`src/rtl/mips_pkg.sv`:
```
// Shared definitions for the 5-stage MIPS core control blocks.
package mips_pkg;

    typedef enum logic [1:0] {
        RUN      = 2'd0,
        MEM_WAIT = 2'd1,
        HALT     = 2'd2
    } state_e;

    localparam logic [4:0] REG_ZERO = 5'd0;

endpackage

```
`src/rtl/hazard_ctrl_if.sv`:
```
// Hazard-sequencer bundle: hazard inputs from the pipeline, stage controls and status back.
interface hazard_ctrl_if #(parameter int REG_W = 5);

    logic [REG_W-1:0] id_rs;
    logic [REG_W-1:0] id_rt;
    logic             ex_mem_read;
    logic [REG_W-1:0] ex_rt;
    logic             branch_taken;
    logic             mem_busy;
    logic             pc_write;
    logic             if_id_write;
    logic             if_id_flush;
    logic             id_ex_bubble;
    logic             ex_mem_hold;
    logic             timeout;
    logic [31:0]      stall_cycles;
    logic [15:0]      flush_count;

    modport master (
        output id_rs, id_rt, ex_mem_read, ex_rt, branch_taken, mem_busy,
        input  pc_write, if_id_write, if_id_flush, id_ex_bubble, ex_mem_hold,
        input  timeout, stall_cycles, flush_count
    );

    modport slave (
        input  id_rs, id_rt, ex_mem_read, ex_rt, branch_taken, mem_busy,
        output pc_write, if_id_write, if_id_flush, id_ex_bubble, ex_mem_hold,
        output timeout, stall_cycles, flush_count
    );

endinterface

```
`src/rtl/sat_counter.sv`:
```
// Up-counter that sticks at all-ones; synchronous clear has priority over enable.
module sat_counter #(
    parameter int W = 16
) (
    input  logic         clk,
    input  logic         clr,
    input  logic         en,
    output logic [W-1:0] cnt
);

    always_ff @(posedge clk) begin
        if (clr) begin
            cnt <= '0;
        end else if (en && (cnt != {W{1'b1}})) begin
            cnt <= cnt + W'(1);
        end
    end

endmodule

```
`src/rtl/hazard_ctrl.sv`:
```
// Pipeline sequencer: load-use stalls, branch flushes, data-memory freeze with watchdog.
module hazard_ctrl
    import mips_pkg::*;
#(
    parameter int MAX_WAIT = 8,
    parameter int REG_W    = 5
) (
    input logic         clk,
    input logic         rst,
    hazard_ctrl_if.slave hz
);

    localparam int CNT_W = $clog2(MAX_WAIT + 1);

    state_e             state_q, state_d;
    logic [CNT_W-1:0]   wait_q, wait_d, wait_inc;
    logic               timeout_q, timeout_d;
    logic               lu, freeze;
    logic               pc_write, if_id_write, if_id_flush, id_ex_bubble, ex_mem_hold;
    logic               branch_flush;

    assign lu = hz.ex_mem_read && (hz.ex_rt != REG_W'(REG_ZERO)) &&
                ((hz.ex_rt == hz.id_rs) || (hz.ex_rt == hz.id_rt));

    assign wait_inc = wait_q + CNT_W'(1);

    always_ff @(posedge clk) begin
        if (rst) begin
            state_q   <= RUN;
            wait_q    <= '0;
            timeout_q <= 1'b0;
        end else begin
            state_q   <= state_d;
            wait_q    <= wait_d;
            timeout_q <= timeout_d;
        end
    end

    always_comb begin
        state_d      = state_q;
        wait_d       = wait_q;
        timeout_d    = timeout_q;
        pc_write     = 1'b1;
        if_id_write  = 1'b1;
        if_id_flush  = 1'b0;
        id_ex_bubble = 1'b0;
        ex_mem_hold  = 1'b0;
        branch_flush = 1'b0;

        // HALT freezes unconditionally; otherwise a busy memory freezes and hides branch/lu
        freeze = (state_q == HALT) || hz.mem_busy;

        if (rst) begin
            pc_write     = 1'b0;
            if_id_write  = 1'b0;
            if_id_flush  = 1'b1;
            id_ex_bubble = 1'b1;
            state_d      = RUN;
            wait_d       = '0;
            timeout_d    = 1'b0;
        end else begin
            if (freeze) begin
                pc_write    = 1'b0;
                if_id_write = 1'b0;
                ex_mem_hold = 1'b1;
            end else if (hz.branch_taken) begin
                if_id_flush  = 1'b1;
                id_ex_bubble = 1'b1;
                branch_flush = 1'b1;
            end else if (lu) begin
                pc_write     = 1'b0;
                if_id_write  = 1'b0;
                id_ex_bubble = 1'b1;
            end

            unique case (state_q)
                RUN: begin
                    if (hz.mem_busy) begin
                        state_d = MEM_WAIT;
                        wait_d  = CNT_W'(1);
                    end
                end
                MEM_WAIT: begin
                    if (hz.mem_busy) begin
                        wait_d = wait_inc;
                        if (wait_inc == CNT_W'(MAX_WAIT)) begin
                            timeout_d = 1'b1;
                            state_d   = HALT;
                        end
                    end else begin
                        state_d = RUN;
                        wait_d  = '0;
                    end
                end
                HALT: ;
                default: state_d = RUN;
            endcase
        end
    end

    sat_counter #(.W(32)) u_stall_cnt (
        .clk (clk),
        .clr (rst),
        .en  (!rst && !pc_write),
        .cnt (hz.stall_cycles)
    );

    sat_counter #(.W(16)) u_flush_cnt (
        .clk (clk),
        .clr (rst),
        .en  (!rst && branch_flush),
        .cnt (hz.flush_count)
    );

    assign hz.pc_write     = pc_write;
    assign hz.if_id_write  = if_id_write;
    assign hz.if_id_flush  = if_id_flush;
    assign hz.id_ex_bubble = id_ex_bubble;
    assign hz.ex_mem_hold  = ex_mem_hold;
    assign hz.timeout      = timeout_q;

endmodule

```
`src/flat_wrapper.sv`:
```
// flat-port wrapper written by rule: the top's interface ports become plain ports
module hazard_ctrl_flat import mips_pkg::*;
#(
    parameter int MAX_WAIT = 8,
    parameter int REG_W    = 5
)
  (clk, rst, hz_id_rs, hz_id_rt, hz_ex_mem_read, hz_ex_rt, hz_branch_taken, hz_mem_busy, hz_pc_write, hz_if_id_write, hz_if_id_flush, hz_id_ex_bubble, hz_ex_mem_hold, hz_timeout, hz_stall_cycles, hz_flush_count);
  hazard_ctrl_if #(.REG_W(REG_W)) hz_i ();
  input logic clk;
  input logic rst;
  input wire logic [$bits(hz_i.id_rs)-1:0] hz_id_rs;
  input wire logic [$bits(hz_i.id_rt)-1:0] hz_id_rt;
  input wire logic [$bits(hz_i.ex_mem_read)-1:0] hz_ex_mem_read;
  input wire logic [$bits(hz_i.ex_rt)-1:0] hz_ex_rt;
  input wire logic [$bits(hz_i.branch_taken)-1:0] hz_branch_taken;
  input wire logic [$bits(hz_i.mem_busy)-1:0] hz_mem_busy;
  output wire logic [$bits(hz_i.pc_write)-1:0] hz_pc_write;
  output wire logic [$bits(hz_i.if_id_write)-1:0] hz_if_id_write;
  output wire logic [$bits(hz_i.if_id_flush)-1:0] hz_if_id_flush;
  output wire logic [$bits(hz_i.id_ex_bubble)-1:0] hz_id_ex_bubble;
  output wire logic [$bits(hz_i.ex_mem_hold)-1:0] hz_ex_mem_hold;
  output wire logic [$bits(hz_i.timeout)-1:0] hz_timeout;
  output wire logic [$bits(hz_i.stall_cycles)-1:0] hz_stall_cycles;
  output wire logic [$bits(hz_i.flush_count)-1:0] hz_flush_count;
  assign hz_i.id_rs = hz_id_rs;
  assign hz_i.id_rt = hz_id_rt;
  assign hz_i.ex_mem_read = hz_ex_mem_read;
  assign hz_i.ex_rt = hz_ex_rt;
  assign hz_i.branch_taken = hz_branch_taken;
  assign hz_i.mem_busy = hz_mem_busy;
  assign hz_pc_write = hz_i.pc_write;
  assign hz_if_id_write = hz_i.if_id_write;
  assign hz_if_id_flush = hz_i.if_id_flush;
  assign hz_id_ex_bubble = hz_i.id_ex_bubble;
  assign hz_ex_mem_hold = hz_i.ex_mem_hold;
  assign hz_timeout = hz_i.timeout;
  assign hz_stall_cycles = hz_i.stall_cycles;
  assign hz_flush_count = hz_i.flush_count;
  hazard_ctrl #(.MAX_WAIT(MAX_WAIT), .REG_W(REG_W)) u_core (.clk(clk), .rst(rst), .hz(hz_i));
endmodule
```
`config.mk`:
```
export PLATFORM = ihp-sg13g2
export DESIGN_NAME = hazard_ctrl_flat
export DESIGN_NICKNAME = d
export VERILOG_FILES = /design/src/rtl/mips_pkg.sv /design/src/rtl/hazard_ctrl_if.sv /design/src/rtl/sat_counter.sv /design/src/rtl/hazard_ctrl.sv /design/src/flat_wrapper.sv
export SDC_FILE = /design/constraint.sdc
export NUM_CORES = 1
export LEC_CHECK = 0
export ABC_AREA = 0
export BUFFER_PORTS_ARGS = -buffer_cell sg13g2_buf_2
export CORE_ASPECT_RATIO = 1.2
export CORE_UTILIZATION = 25
export CTS_BUF_LIST = sg13g2_buf_8 sg13g2_buf_16
export CTS_CLUSTER_DIAMETER = 30
export DETAILED_ROUTE_END_ITERATION = 16
export RECOVER_POWER = 50
export SLEW_MARGIN = 20
export SYNTH_ARGS = -nofsm -noshare
export SYNTH_HDL_FRONTEND = slang
export SYNTH_SLANG_ARGS = --single-unit
```
`constraint.sdc`:
```
create_clock -name clk -period 1.4 [get_ports clk]
set_input_delay 0 -clock clk [delete_from_list [all_inputs] [get_ports clk]]
set_output_delay 0 -clock clk [all_outputs]
set_load 0.01 [all_outputs]
```
==> results of run 1 <==
how the worst max path moves through the flow:
stage,from,endpoint,slack [ns],depth (start not counted)
floorplan,u_core.u_stall_cnt.cnt[2]$_SDFFE_PP0P_,u_core.u_stall_cnt.cnt[16]$_SDFFE_PP0P_,0.04,8
global placement,u_core.u_flush_cnt.cnt[8]$_SDFFE_PP0P_,u_core.u_flush_cnt.cnt[13]$_SDFFE_PP0P_,0.06,7
detailed placement,u_core.u_flush_cnt.cnt[8]$_SDFFE_PP0P_,u_core.u_flush_cnt.cnt[12]$_SDFFE_PP0P_,0.01,7
CTS,u_core.u_stall_cnt.cnt[8]$_SDFFE_PP0P_,u_core.u_stall_cnt.cnt[26]$_SDFFE_PP0P_,0.03,7
global route,u_core.u_stall_cnt.cnt[2]$_SDFFE_PP0P_,u_core.u_stall_cnt.cnt[4]$_SDFFE_PP0P_,-0.007,8
finish,u_core.u_stall_cnt.cnt[2]$_SDFFE_PP0P_,u_core.u_stall_cnt.cnt[18]$_SDFFE_PP0P_,0.08,7
worst max-delay path, delay by kind of cell (launching register included):
family	cells	cell delay, ns
buf+inv	1	0.14
flops	1	0.18
mux	1	0.15
simple gates	5	0.74
metrics by stage:
| step | cell area [µm²] | utilization |
|---|---|---|
| CTS | 7463 | 0.3212 |
| floorplan | 6301 | - |
| detailed placement | 7238 | 0.3115 |
| finish | 7459 | 0.3211 |
| global route | 7459 | 0.3211 |
| global placement | 7238 | 0.3115 |
power by group through the flow:
stage | sequential (mW) | clock (mW) | combinational, mW
after floorplan | 2.17 | 0 | 0.0938
after global placement | 2.16 | 0 | 0.162
after detailed placement | 2.16 | 0 | 0.167
after CTS | 2.14 | 0.912 | 0.167
after global routing | 2.14 | 0.969 | 0.189
final | 2.14 | 0.863 | 0.168
cell usage in the layout, fill, tap and decap left out, drive strengths merged:
cell	instances
nor2	48
a21oi	16
dfrbpq	55
and4	9
nor4	6
nand2b	3
xnor2	12
nand3	29
a221oi	2
nand2	21
and2	7
tiehi	55
buf	145
nor3	24
or2	2
mux2	14
nor2b	15
a22oi	4
or4	2
xor2	12
nand4	14
a21o	19
o21ai	10
inv	31
or3	3
and3	5
timing repair:
item,CTS,global route
pin swaps,0,7
resized for setup,1,10
setup endpoints to repair,1,32
setup buffers,0,5
endpoints found under the hold margin,0,0
state kept, by name, summed over array words and instances, names as in the netlist:
signal	cells
u_core.state_q	2
u_core.u_stall_cnt.cnt	32
u_core.wait_q	4
u_core.hz.timeout	1
u_core.u_flush_cnt.cnt	16
per-layer routing:
layer	up-vias	wire length [µm]
Metal1	1668	-
Metal2	1363	6754
Metal3	32	5447
Metal4	0	202
Metal5	-	0
layout make-up:
cell class / instances / area, µm²
Fill cell: 1585 / 15770
Multi-Input combinational cell: 277 / 2921
Sequential cell: 55 / 2694
Timing Repair Buffer: 136 / 1063
Tie cell: 55 / 399.2
Clock buffer: 9 / 212.3
Inverter: 30 / 163.3
Clock inverter: 1 / 5.443
logic make-up (layout without fill, tap and decap cells):
family	after synthesis	count (layout)	share of synthesized area
XOR/XNOR	24	24	0.05895
buffers and inverters	48	176	0.05588
multiplexers	14	14	0.04299
AO/OA/AOI/OAI	51	51	0.09301
flip-flops	55	55	0.4560
AND/OR/NAND/NOR	188	188	0.2920
other	1	55	0.001228
==> metrics.md, run 1 <==
| Metric | Value |
|---|---|
| Status | finished clean |
| Slew headroom | 0.8883 |
| Global Route Usage Sum | 0.04811 |
| Routed len/inst | 22.03 µm |
| Setup TNS | 0 ns |
| CTS tree | built |
| Switching share of power | 0.1563 |
| DIE AREA | 35670 µm² |
| YS warnings | 1 |
| Critical Path Most Common Cell | nand3_1 |
| Finish-stage setup viols | 0 |
| Hold Slack | 0.1101 ns |
| Htree depth | 3 |
| Detailed Routing Iterations Pass 1 | 4 |
| CTS root buf | buf_8 |
| I/O pin cnt | 74 |
| Worst-margin pin slew | 0.2801 ns |
| CP Cell Sequence | and4_2, nand3_1, or2_1, nor2_2, buf_2, nand3_1, mux2_1 |
| Rows | 44 |
| Synthesized cell area | 5910 µm² |
| Starting DRT DRC Count | 124 |
| Initial antenna violation count | 0 |
| Worst Skew | 0.002340 ns |
| WP data arrival | 1.38 ns |
| Sequential area share after synthesis | 0.4560 |
| Drt drc | 0 |
| Width of the chip | 175.4 µm |
| Synth Instances | 381 |
| Post-synth top cells | dfrbpq_1 (55), nor2_1 (46), inv_1 (30), nand3_1 (29), nor3_1 (24) |
| GRT busiest layer | Metal2 |
| Die H | 203.4 µm |
| Hold Crit Class | primary input to register |
| Share of cells above drive strength 1 | 0.09414 |
| Peak supply drop | 10.25 mV |
| Vias in the first global route | 3168 |
| MaxCap Viol Count | 0 |
| Flop pwr share | 0.675 |
| WHS Endpoint | u_core.state_q[1]$_SDFFE_PP0P_ |
| Total grt overflow | 0 |
| Placed cells | 548 |
| Max-fanout violation count | 0 |
| Yosys top cell area share | 0.4560 |
| Metal2 usage | 0.1230 |
| Routed Antenna Nets | 0 |
| Internal Power | 2.676 mW |
| Minimum clock period after layout | 1.321 ns |
| Nets@finish | 584 |
| Well-tap cell count | 0 |
| Hold path depth | 3 |
| Max clock buf depth | 2 |
| Synth cell types | 32 |
| RR Endpoint | u_core.u_stall_cnt.cnt[18]$_SDFFE_PP0P_ |
| Achievable Freq | 757.2 MHz |
| Slew Viols, Final | 0 |
| Vias | 3063 |
| Most common cell in the netlist | dfrbpq_1 |
| Pin count of the biggest net entering global routing | 9 |
| P per Cell Area | 425.3 nW/µm² |
| Routability Congestion | 0.5677 |
| First-pass GRT wire length | 19.78 mm |
| HP Start | rst |
| Worst EP required | 1.46 ns |
| Reg2reg setup slack | 0.08 ns |
| Sw power | 0.4959 mW |
| DP HPWL | 10.21 mm |
| CP Capture Type | register |
| RR Startpoint | u_core.u_stall_cnt.cnt[2]$_SDFFE_PP0P_ |
| Non-Filler Instances | 563 |
| Clock tree sinks | 55 |
| Leak | 1001 nW |
| Clock transition at the registers of the reported paths | 0.03 ns |
| CP Max Fanout | 8 |
| Clock buffer count from CTS | 9 |
| P&R area growth vs syn | 26.22% |
| Reg2Reg Depth | 7 |
| Hold Fails Final Rpt | 0 |
| IO Port Bufs | 73 |
| Post-synth top flop | dfrbpq_1 |
| Core area | 23230 µm² |
| DR vias/cell | 5.440 |
| Crit-path slowest cell | and4_2 |
| Hold Buf Count CTS | 0 |
| Worst setup SP type | register |
| Worst setup margin | 0.07928 ns |
| Routed wire length | 12.41 mm |
| Yosys reg bits | 55 |
| Metal3 GRT Util | 0.07463 |
| Metal4 Use GR | 0 |
| Final clock period utilization by the worst path | 0.9434 |
| Final Power | 3.173 mW |
| Max stage delay on crit path | 0.21 ns |
| Worst-Skew Late Latency | 0.18 ns |
| Combinational share of power | 0.053 |
| # diodes | 0 |
| Syn Area/Cell | 15.51 µm² |
| Clock power share | 0.272 |
| Initial Utilization | 0.2544 |
| Dominant cell type by area after synthesis | dfrbpq_1 |
| Pre-CTS WS | 0.01378 ns |
| Synth top area cells | dfrbpq_1 (46%), nor2_1 (5.6%), nand3_1 (4.5%), mux2_1 (4.3%), a21o_1 (4.1%) |
| Worst Setup Path Type | register to register |
Power figures use the tool's default switching activity.
==> run 2: changes to the inputs <==
--- a/config.mk
+++ b/config.mk
@@ -12,7 +12,7 @@
 export CTS_BUF_LIST = sg13g2_buf_8 sg13g2_buf_16
 export CTS_CLUSTER_DIAMETER = 30
 export DETAILED_ROUTE_END_ITERATION = 16
-export RECOVER_POWER = 50
+export RECOVER_POWER = 100
 export SLEW_MARGIN = 20
 export SYNTH_ARGS = -nofsm -noshare
 export SYNTH_HDL_FRONTEND = slang
==> run 2 against run 1 <==
Against the previous run: final area about the same; fmax unchanged; first-iteration DRC count unchanged; clock-buffer cell count unchanged; largest power group unchanged.
==> metrics.md, run 2 (synthesized netlist as in run 1, its figures left out) <==
| Metric | Value |
|---|---|
| First-pass GRT wire length | 19.78 mm (unchanged) |
| IO Port Bufs | 73 (unchanged) |
| Delay-heaviest family, CP | simple AND/OR/NAND/NOR gates |
| CP Max Fanout | 8 (unchanged) |
| Minimum clock period after layout | 1.321 ns (unchanged) |
| Worst Skew | 0.002340 ns (unchanged) |
| Vias | 3065 (+0.065%) |
| Slew Viols, Final | 0 (unchanged) |
| P&R area growth vs syn | 26.10% (about the same) |
| Finished Cell Area | 7452 µm² (about the same) |
| Max clock buf depth | 2 (unchanged) |
| Finish-stage setup viols | 0 (unchanged) |
| Initial antenna violation count | 0 (unchanged) |
| Reg2Reg Depth | 7 (unchanged) |
| Clock buffer count from CTS | 9 (unchanged) |
| Crit-path slowest cell | and4_2 |
| Initial Utilization | 0.2544 (unchanged) |
| Vias in the first global route | 3168 (unchanged) |
| Placed Instance Area | 7238 µm² (unchanged) |
| Placed cells | 548 (unchanged) |
| Nets@finish | 584 (unchanged) |
| Hold path depth | 3 (unchanged) |
| Commonest non-fill, non-tap cell in the layout | buf_1 |
| Share of cells above drive strength 1 | 0.08703 (-0.007105) |
| DIE AREA | 35670 µm² (unchanged) |
| Htree depth | 3 (unchanged) |
| Critical Path Most Common Cell | nand3_1 |
| CTS tree | built |
| Worst-Skew Late Latency | 0.18 ns (about the same) |
| Well-tap cell count | 0 (unchanged) |
| CTS root buf | buf_8 |
| Core area | 23230 µm² (unchanged) |
| Top Metal Used | Metal4 |
| Detailed Routing Iterations Pass 1 | 4 (unchanged) |
| MaxCap Viol Count | 0 (unchanged) |
| P per Cell Area | 425.5 nW/µm² (about the same) |
| # fillers | 1586 (+0.063%) |
| Worst Setup Path Type | register to register |
| WP data arrival | 1.38 ns (about the same) |
| Max stage delay on crit path | 0.21 ns (about the same) |
| Worst-margin pin slew | 0.2801 ns (unchanged) |
| Setup TNS | 0 ns (unchanged) |
| Pin count of the biggest net entering global routing | 9 (unchanged) |
| Routed wire length | 12.40 mm (about the same) |
| Routed Metal4 length | 202 µm (unchanged) |
| Total grt overflow | 0 (unchanged) |
| Achievable Freq | 757.2 MHz (unchanged) |
| Clock tree sinks | 55 (unchanged) |
| Multi-input logic area | 2921 µm² (unchanged) |
| Peak supply drop | 10.25 mV (unchanged) |
| Clock transition at the registers of the reported paths | 0.03 ns (about the same) |
| Final Power | 3.171 mW (about the same) |
| Hold Crit Class | primary input to register |
| Die H | 203.4 µm (unchanged) |
| Largest reg by FF count | u_core.u_stall_cnt.cnt |
| DR vias/cell | 5.444 (about the same) |
| CP Buf/Inv Count | 1 (unchanged) |
| Top Registers | u_core.u_stall_cnt.cnt x32, u_core.u_flush_cnt.cnt x16, u_core.wait_q x4 |
| Worst setup SP type | register |
| Metal3 Wirelength | 5.449 mm (about the same) |
| # diodes | 0 (unchanged) |
| Most frequent cells in the layout | buf_1 (106), dfrbpq_1 (55), tiehi (55) |
| Leak | 1001 nW (about the same) |
| Starting DRT DRC Count | 124 (unchanged) |
| Slew headroom | 0.8883 (unchanged) |
| I/O pin cnt | 74 (unchanged) |
| Worst EP required | 1.46 ns (about the same) |
| DP HPWL | 10.21 mm (unchanged) |
| Hold Fails Final Rpt | 0 (unchanged) |
| Wl on Metal2 | 6.745 mm (-0.13%) |
| Status | finished clean |
| Width of the chip | 175.4 µm (unchanged) |
| Rows | 44 (unchanged) |
| Routed Antenna Nets | 0 (unchanged) |
| Max-fanout violation count | 0 (unchanged) |
| Drt drc | 0 (unchanged) |
| Fin util | 0.3208 (about the same) |
| CP Capture Type | register |
| Final clock period utilization by the worst path | 0.9434 (unchanged) |
| Routed len/inst | 22.02 µm (about the same) |
| Non-Filler Instances | 563 (unchanged) |
| CP Cell Sequence | and4_2, nand3_1, or2_1, nor2_2, buf_2, nand3_1, mux2_1 |
| Largest register FFs | 32 (unchanged) |
| Routability Congestion | 0.5677 (unchanged) |
| Reg area | 2694 µm² (unchanged) |
| CP Depth | 7 (unchanged) |
| Global Route Usage Sum | 0.04811 (unchanged) |
[run 2: cell count changes in the layout (fill, tap and decap cells not counted)]
cell,change
buf_2,-4
buf_1,+4
[run 2: what timing repair did]
item	4_1_cts	5_1_grt
endpoints found under the setup margin	1	32
setup buffers	0	5
gates cloned	0	0
pin swaps	0	7
resized for setup	1	10
hold buffers	0	0
[run 2: path summary, 6_finish.rpt]
check | from | end | slack [ns]
worst max-delay path | u_core.u_stall_cnt.cnt[2]$_SDFFE_PP0P_ | u_core.u_stall_cnt.cnt[18]$_SDFFE_PP0P_ | 0.08
worst max register to register | u_core.u_stall_cnt.cnt[2]$_SDFFE_PP0P_ | u_core.u_stall_cnt.cnt[18]$_SDFFE_PP0P_ | 0.08
worst min register to register | u_core.hz.timeout$_SDFFE_PP0P_ | u_core.hz.timeout$_SDFFE_PP0P_ | 0.29
worst min-delay path | rst | u_core.state_q[1]$_SDFFE_PP0P_ | 0.11
[run 2: power breakdown]
part           switching, mW  internal [mW]  total [mW]
logic                  0.105         0.0613       0.167
clock network          0.386          0.476       0.863
registers            0.00445           2.14        2.14
total                  0.496           2.67        3.17
[run 2: stage by stage]
step                      setup WS (ns)  hold WS, ns
after CTS                       0.03363      0.09425
after detailed placement        0.01378       0.2561
after global placement          0.06453       0.2507
after floorplan                 0.04420       0.1064
after global routing          -0.007375       0.1395
final                           0.07928       0.1101
[run 2: layout make-up]
cell class,instances,area share
multi-input cells,277,0.3920
flip-flops and latches,55,0.3616
repair buffers,136,0.1417
tie cells,55,0.05357
clock buffers,9,0.02849
inverters,30,0.02191
clock inverters,1,0.0007305
[run 2: worst min-delay path, stage by stage]
cell     delay (ns)
buf_2          0.09
buf_1          0.12
a21oi_1        0.04
[run 2: layer usage]
layer   track usage  vias to the layer above
Metal5            0                        -
Metal4            0                        0
Metal3      0.07463                       32
Metal2       0.1230                     1365
Metal1            -                     1668
==> run 3: changes to the inputs <==
--- a/config.mk
+++ b/config.mk
@@ -7,12 +7,16 @@
 export LEC_CHECK = 0
 export ABC_AREA = 0
 export BUFFER_PORTS_ARGS = -buffer_cell sg13g2_buf_2
+export CELL_PAD_IN_SITES_DETAIL_PLACEMENT = 0
+export CELL_PAD_IN_SITES_GLOBAL_PLACEMENT = 1
 export CORE_ASPECT_RATIO = 1.2
 export CORE_UTILIZATION = 25
-export CTS_BUF_LIST = sg13g2_buf_8 sg13g2_buf_16
+export CTS_BUF_LIST = sg13g2_buf_8
 export CTS_CLUSTER_DIAMETER = 30
 export DETAILED_ROUTE_END_ITERATION = 16
+export PLACE_DENSITY_LB_ADDON = 0.1
 export RECOVER_POWER = 100
+export REMOVE_ABC_BUFFERS = 1
 export SLEW_MARGIN = 20
 export SYNTH_ARGS = -nofsm -noshare
 export SYNTH_HDL_FRONTEND = slang
==> run 3 against run 2 <==
Against the previous run: die area unchanged; sequential share of layout area down 0.98 points; power up 0.50%; via count down 2.1%; clock skew up 0.00087 ns; first-iteration DRC count up 38%; register-to-register slack worse by 0.04 ns; core utilization up 0.94 points; largest power group unchanged.
==> metrics.md, run 3 (synthesized netlist as in run 1, its figures left out) <==
| Metric | Value |
|---|---|
| Hold Crit Class | primary input to register |
| Clock tree sinks | 55 (unchanged) |
| Crit-path slowest cell | and4_2 |
| Largest reg by FF count | u_core.u_stall_cnt.cnt |
| Worst-margin pin slew | 0.2453 ns (-0.03476 ns) |
| Finish-stage setup viols | 0 (unchanged) |
| P per Cell Area | 415.5 nW/µm² (-2.4%) |
| CP Buf/Inv Count | 2 (+1) |
| Rows | 44 (unchanged) |
| Width of the chip | 175.4 µm (unchanged) |
| Slew headroom | 0.9022 (+0.01386) |
| Reg2Reg Depth | 8 (+1) |
| Internal Power | 2.684 mW (+0.38%) |
| Nets@finish | 603 (+3.3%) |
| Initial Utilization | 0.2544 (unchanged) |
| Status | finished clean |
| Max-fanout violation count | 0 (unchanged) |
| Critical Path Most Common Cell | buf_2 |
| Slew Viols, Final | 0 (unchanged) |
| RR Endpoint | u_core.u_stall_cnt.cnt[2]$_SDFFE_PP0P_ |
| Reg2reg setup slack | 0.04 ns (-0.04 ns) |
| # fillers | 1630 (+2.8%) |
| P&R area growth vs syn | 29.78% |
| Setup TNS | 0 ns (unchanged) |
| DR vias/cell | 5.158 (-5.3%) |
| Metal3 Wirelength | 5.590 mm (+2.6%) |
| Achievable Freq | 736.4 MHz (-2.7%) |
| Worst Skew | 0.003213 ns (+0.0008734 ns) |
| Vias | 3002 (-2.1%) |
| CTS tree | built |
| Worst EP required | 1.45 ns (about the same) |
| Worst setup SP type | register |
| DIE AREA | 35670 µm² (unchanged) |
| Total grt overflow | 0 (unchanged) |
| WP data arrival | 1.41 ns (+0.03 ns) |
| Routed Metal4 length | 100 µm (-50%) |
| Most frequent cells in the layout | buf_1 (114), tiehi (55), dfrbpq_1 (53) |
| Max stage delay on crit path | 0.23 ns (+0.02 ns) |
| Well-tap cell count | 0 (unchanged) |
| Flop pwr share | 0.672 (-0.003) |
| Final clock period utilization by the worst path | 0.9699 (+0.02656) |
| Vias in the first global route | 3187 (+0.60%) |
| CP Capture Type | register |
| CP Cell Sequence | and4_2, nand4_1, buf_2, nor4_2, buf_2, nor3_2, a21o_1, o21ai_1 |
| Drt drc | 0 (unchanged) |
| Reg area | 2698 µm² (+0.13%) |
| Htree depth | 3 (unchanged) |
| Peak supply drop | 4.803 mV (-53%) |
| First-pass GRT wire length | 20.70 mm (+4.7%) |
| Share of cells above drive strength 1 | 0.1151 (+0.02809) |
| Worst Setup Path Type | register to register |
| Non-Filler Instances | 582 (+3.4%) |
| Largest register FFs | 32 (unchanged) |
| Leak | 981.2 nW (-2.0%) |
| IO Port Bufs | 73 (unchanged) |
| WHS Endpoint | u_core.state_q[0]$_SDFFE_PP0P_ |
| Commonest non-fill, non-tap cell in the layout | buf_1 |
| Initial antenna violation count | 0 (unchanged) |
| Routed wire length | 13.10 mm (+5.7%) |
| Minimum clock period after layout | 1.358 ns (+0.03719 ns) |
| Clock transition at the registers of the reported paths | 0.03 ns (about the same) |
| CP Max Fanout | 4 (-4) |
| Routed len/inst | 22.51 µm (+2.2%) |
| Routed Antenna Nets | 0 (unchanged) |
| RSZ-0062 raised after global routing | yes |
| Combinational share of power | 0.056 (+0.003) |
| Wl on Metal2 | 7.409 mm (+9.8%) |
| Switching share of power | 0.1574 (+0.001055) |
| Hold path depth | 4 (+1) |
| Pin count of the biggest net entering global routing | 9 (unchanged) |
| Routability Congestion | 0.4852 (-15%) |
| Core area | 23230 µm² (unchanged) |
| Delay-heaviest family, CP | simple AND/OR/NAND/NOR gates |
| Detailed Routing Iterations Pass 1 | 4 (unchanged) |
| Worst-Skew Late Latency | 0.18 ns (about the same) |
| Max clock buf depth | 2 (unchanged) |
| Hold Fails Final Rpt | 0 (unchanged) |
| Multi-input logic area | 2948 µm² (+0.93%) |
| HP Start | hz_mem_busy |
| Clock power share | 0.272 (about the same) |
| RR Startpoint | u_core.u_stall_cnt.cnt[21]$_SDFFE_PP0P_ |
| Top Registers | u_core.u_stall_cnt.cnt x32, u_core.u_flush_cnt.cnt x16, u_core.wait_q x4 |
| I/O pin cnt | 74 (unchanged) |
| Starting DRT DRC Count | 171 (+38%) |
| DP HPWL | 10.63 mm (+4.1%) |
| Global Route Usage Sum | 0.05111 (+0.003003) |
| MaxCap Viol Count | 0 (unchanged) |
| CTS root buf | buf_8 |
| Sw power | 0.5015 mW (+1.2%) |
| Final Power | 3.187 mW (+0.50%) |
| Die H | 203.4 µm (unchanged) |
| Placed cells | 565 (+3.1%) |
| Fin util | 0.3301 (+0.009372) |
| Clock buffer count from CTS | 9 (unchanged) |
| # diodes | 0 (unchanged) |
[run 3: worst max-delay path by stage]
| stage | startpoint | end | slack [ns] | cells after the start |
|---|---|---|---|---|
| 2_1_floorplan | u_core.state_q[1]$_SDFFE_PP0P_ | u_core.u_stall_cnt.cnt[21]$_SDFFE_PP0P_ | -0.78 | 6 |
| 3_3_place_gp | u_core.u_stall_cnt.cnt[17]$_SDFFE_PP0P_ | u_core.u_stall_cnt.cnt[31]$_SDFFE_PP0P_ | -0.02 | 7 |
| 3_5_place_dp | u_core.u_stall_cnt.cnt[3]$_SDFFE_PP0P_ | u_core.u_stall_cnt.cnt[24]$_SDFFE_PP0P_ | -0.03 | 7 |
| 4_1_cts | u_core.u_stall_cnt.cnt[17]$_SDFFE_PP0P_ | u_core.u_stall_cnt.cnt[30]$_SDFFE_PP0P_ | -0.0009 | 6 |
| 5_1_grt | u_core.u_stall_cnt.cnt[21]$_SDFFE_PP0P_ | u_core.u_stall_cnt.cnt[2]$_SDFFE_PP0P_ | -0.06 | 8 |
| 6_report | u_core.u_stall_cnt.cnt[21]$_SDFFE_PP0P_ | u_core.u_stall_cnt.cnt[2]$_SDFFE_PP0P_ | 0.04 | 8 |
[run 3: area by class of cell]
type | count | area share
tie cells | 55 | 0.05205
repair buffers | 155 | 0.1621
clock buffers | 9 | 0.02768
multi-input cells | 277 | 0.3844
inverters | 30 | 0.02129
clock inverters | 1 | 0.0007097
flip-flops and latches | 55 | 0.3518
[run 3: per-stage QoR]
stage	hold WS [ns]	setup WS, ns	instance area [µm²]
6_report	0.1508	0.04209	7669
5_1_grt	0.1644	-0.06371	7669
4_1_cts	0.1282	-0.0009061	7602
3_5_place_dp	0.2483	-0.03424	7377
3_3_place_gp	0.2463	-0.02398	7377
2_1_floorplan	0.05272	-0.7849	6134
[run 3: power by group through the flow]
| stage | registers (mW) | clock network [mW] | logic [mW] |
|---|---|---|---|
| 6_report | 2.14 | 0.866 | 0.179 |
| 5_1_grt | 2.14 | 0.970 | 0.203 |
| 4_1_cts | 2.14 | 0.914 | 0.174 |
| 3_5_place_dp | 2.16 | 0 | 0.173 |
| 3_3_place_gp | 2.16 | 0 | 0.173 |
| 2_1_floorplan | 2.17 | 0 | 0.0727 |
[run 3: worst reg2reg max path, stage by stage, from the launching register on]
cell	delay, ns
dfrbpq_1	0.20
and4_2	0.23
nand4_1	0.13
buf_2	0.12
nor4_2	0.20
buf_2	0.15
nor3_2	0.05
a21o_1	0.12
o21ai_1	0.04
[run 3: routing by layer]
| metal | track usage | up-vias | share of wire |
|---|---|---|---|
| Metal5 | 0 | - | 0 |
| Metal4 | 0 | 0 | 0.0076 |
| Metal3 | 0.07939 | 10 | 0.43 |
| Metal2 | 0.1306 | 1282 | 0.57 |
| Metal1 | - | 1710 | - |
[run 3: what timing repair did]
item | in CTS | in global routing
endpoints found under the setup margin | 10 | 24
gates resized for setup | 0 | 25
hold buffers | 0 | 0
setup buffers | 1 | 6
pin swaps | 1 | 14
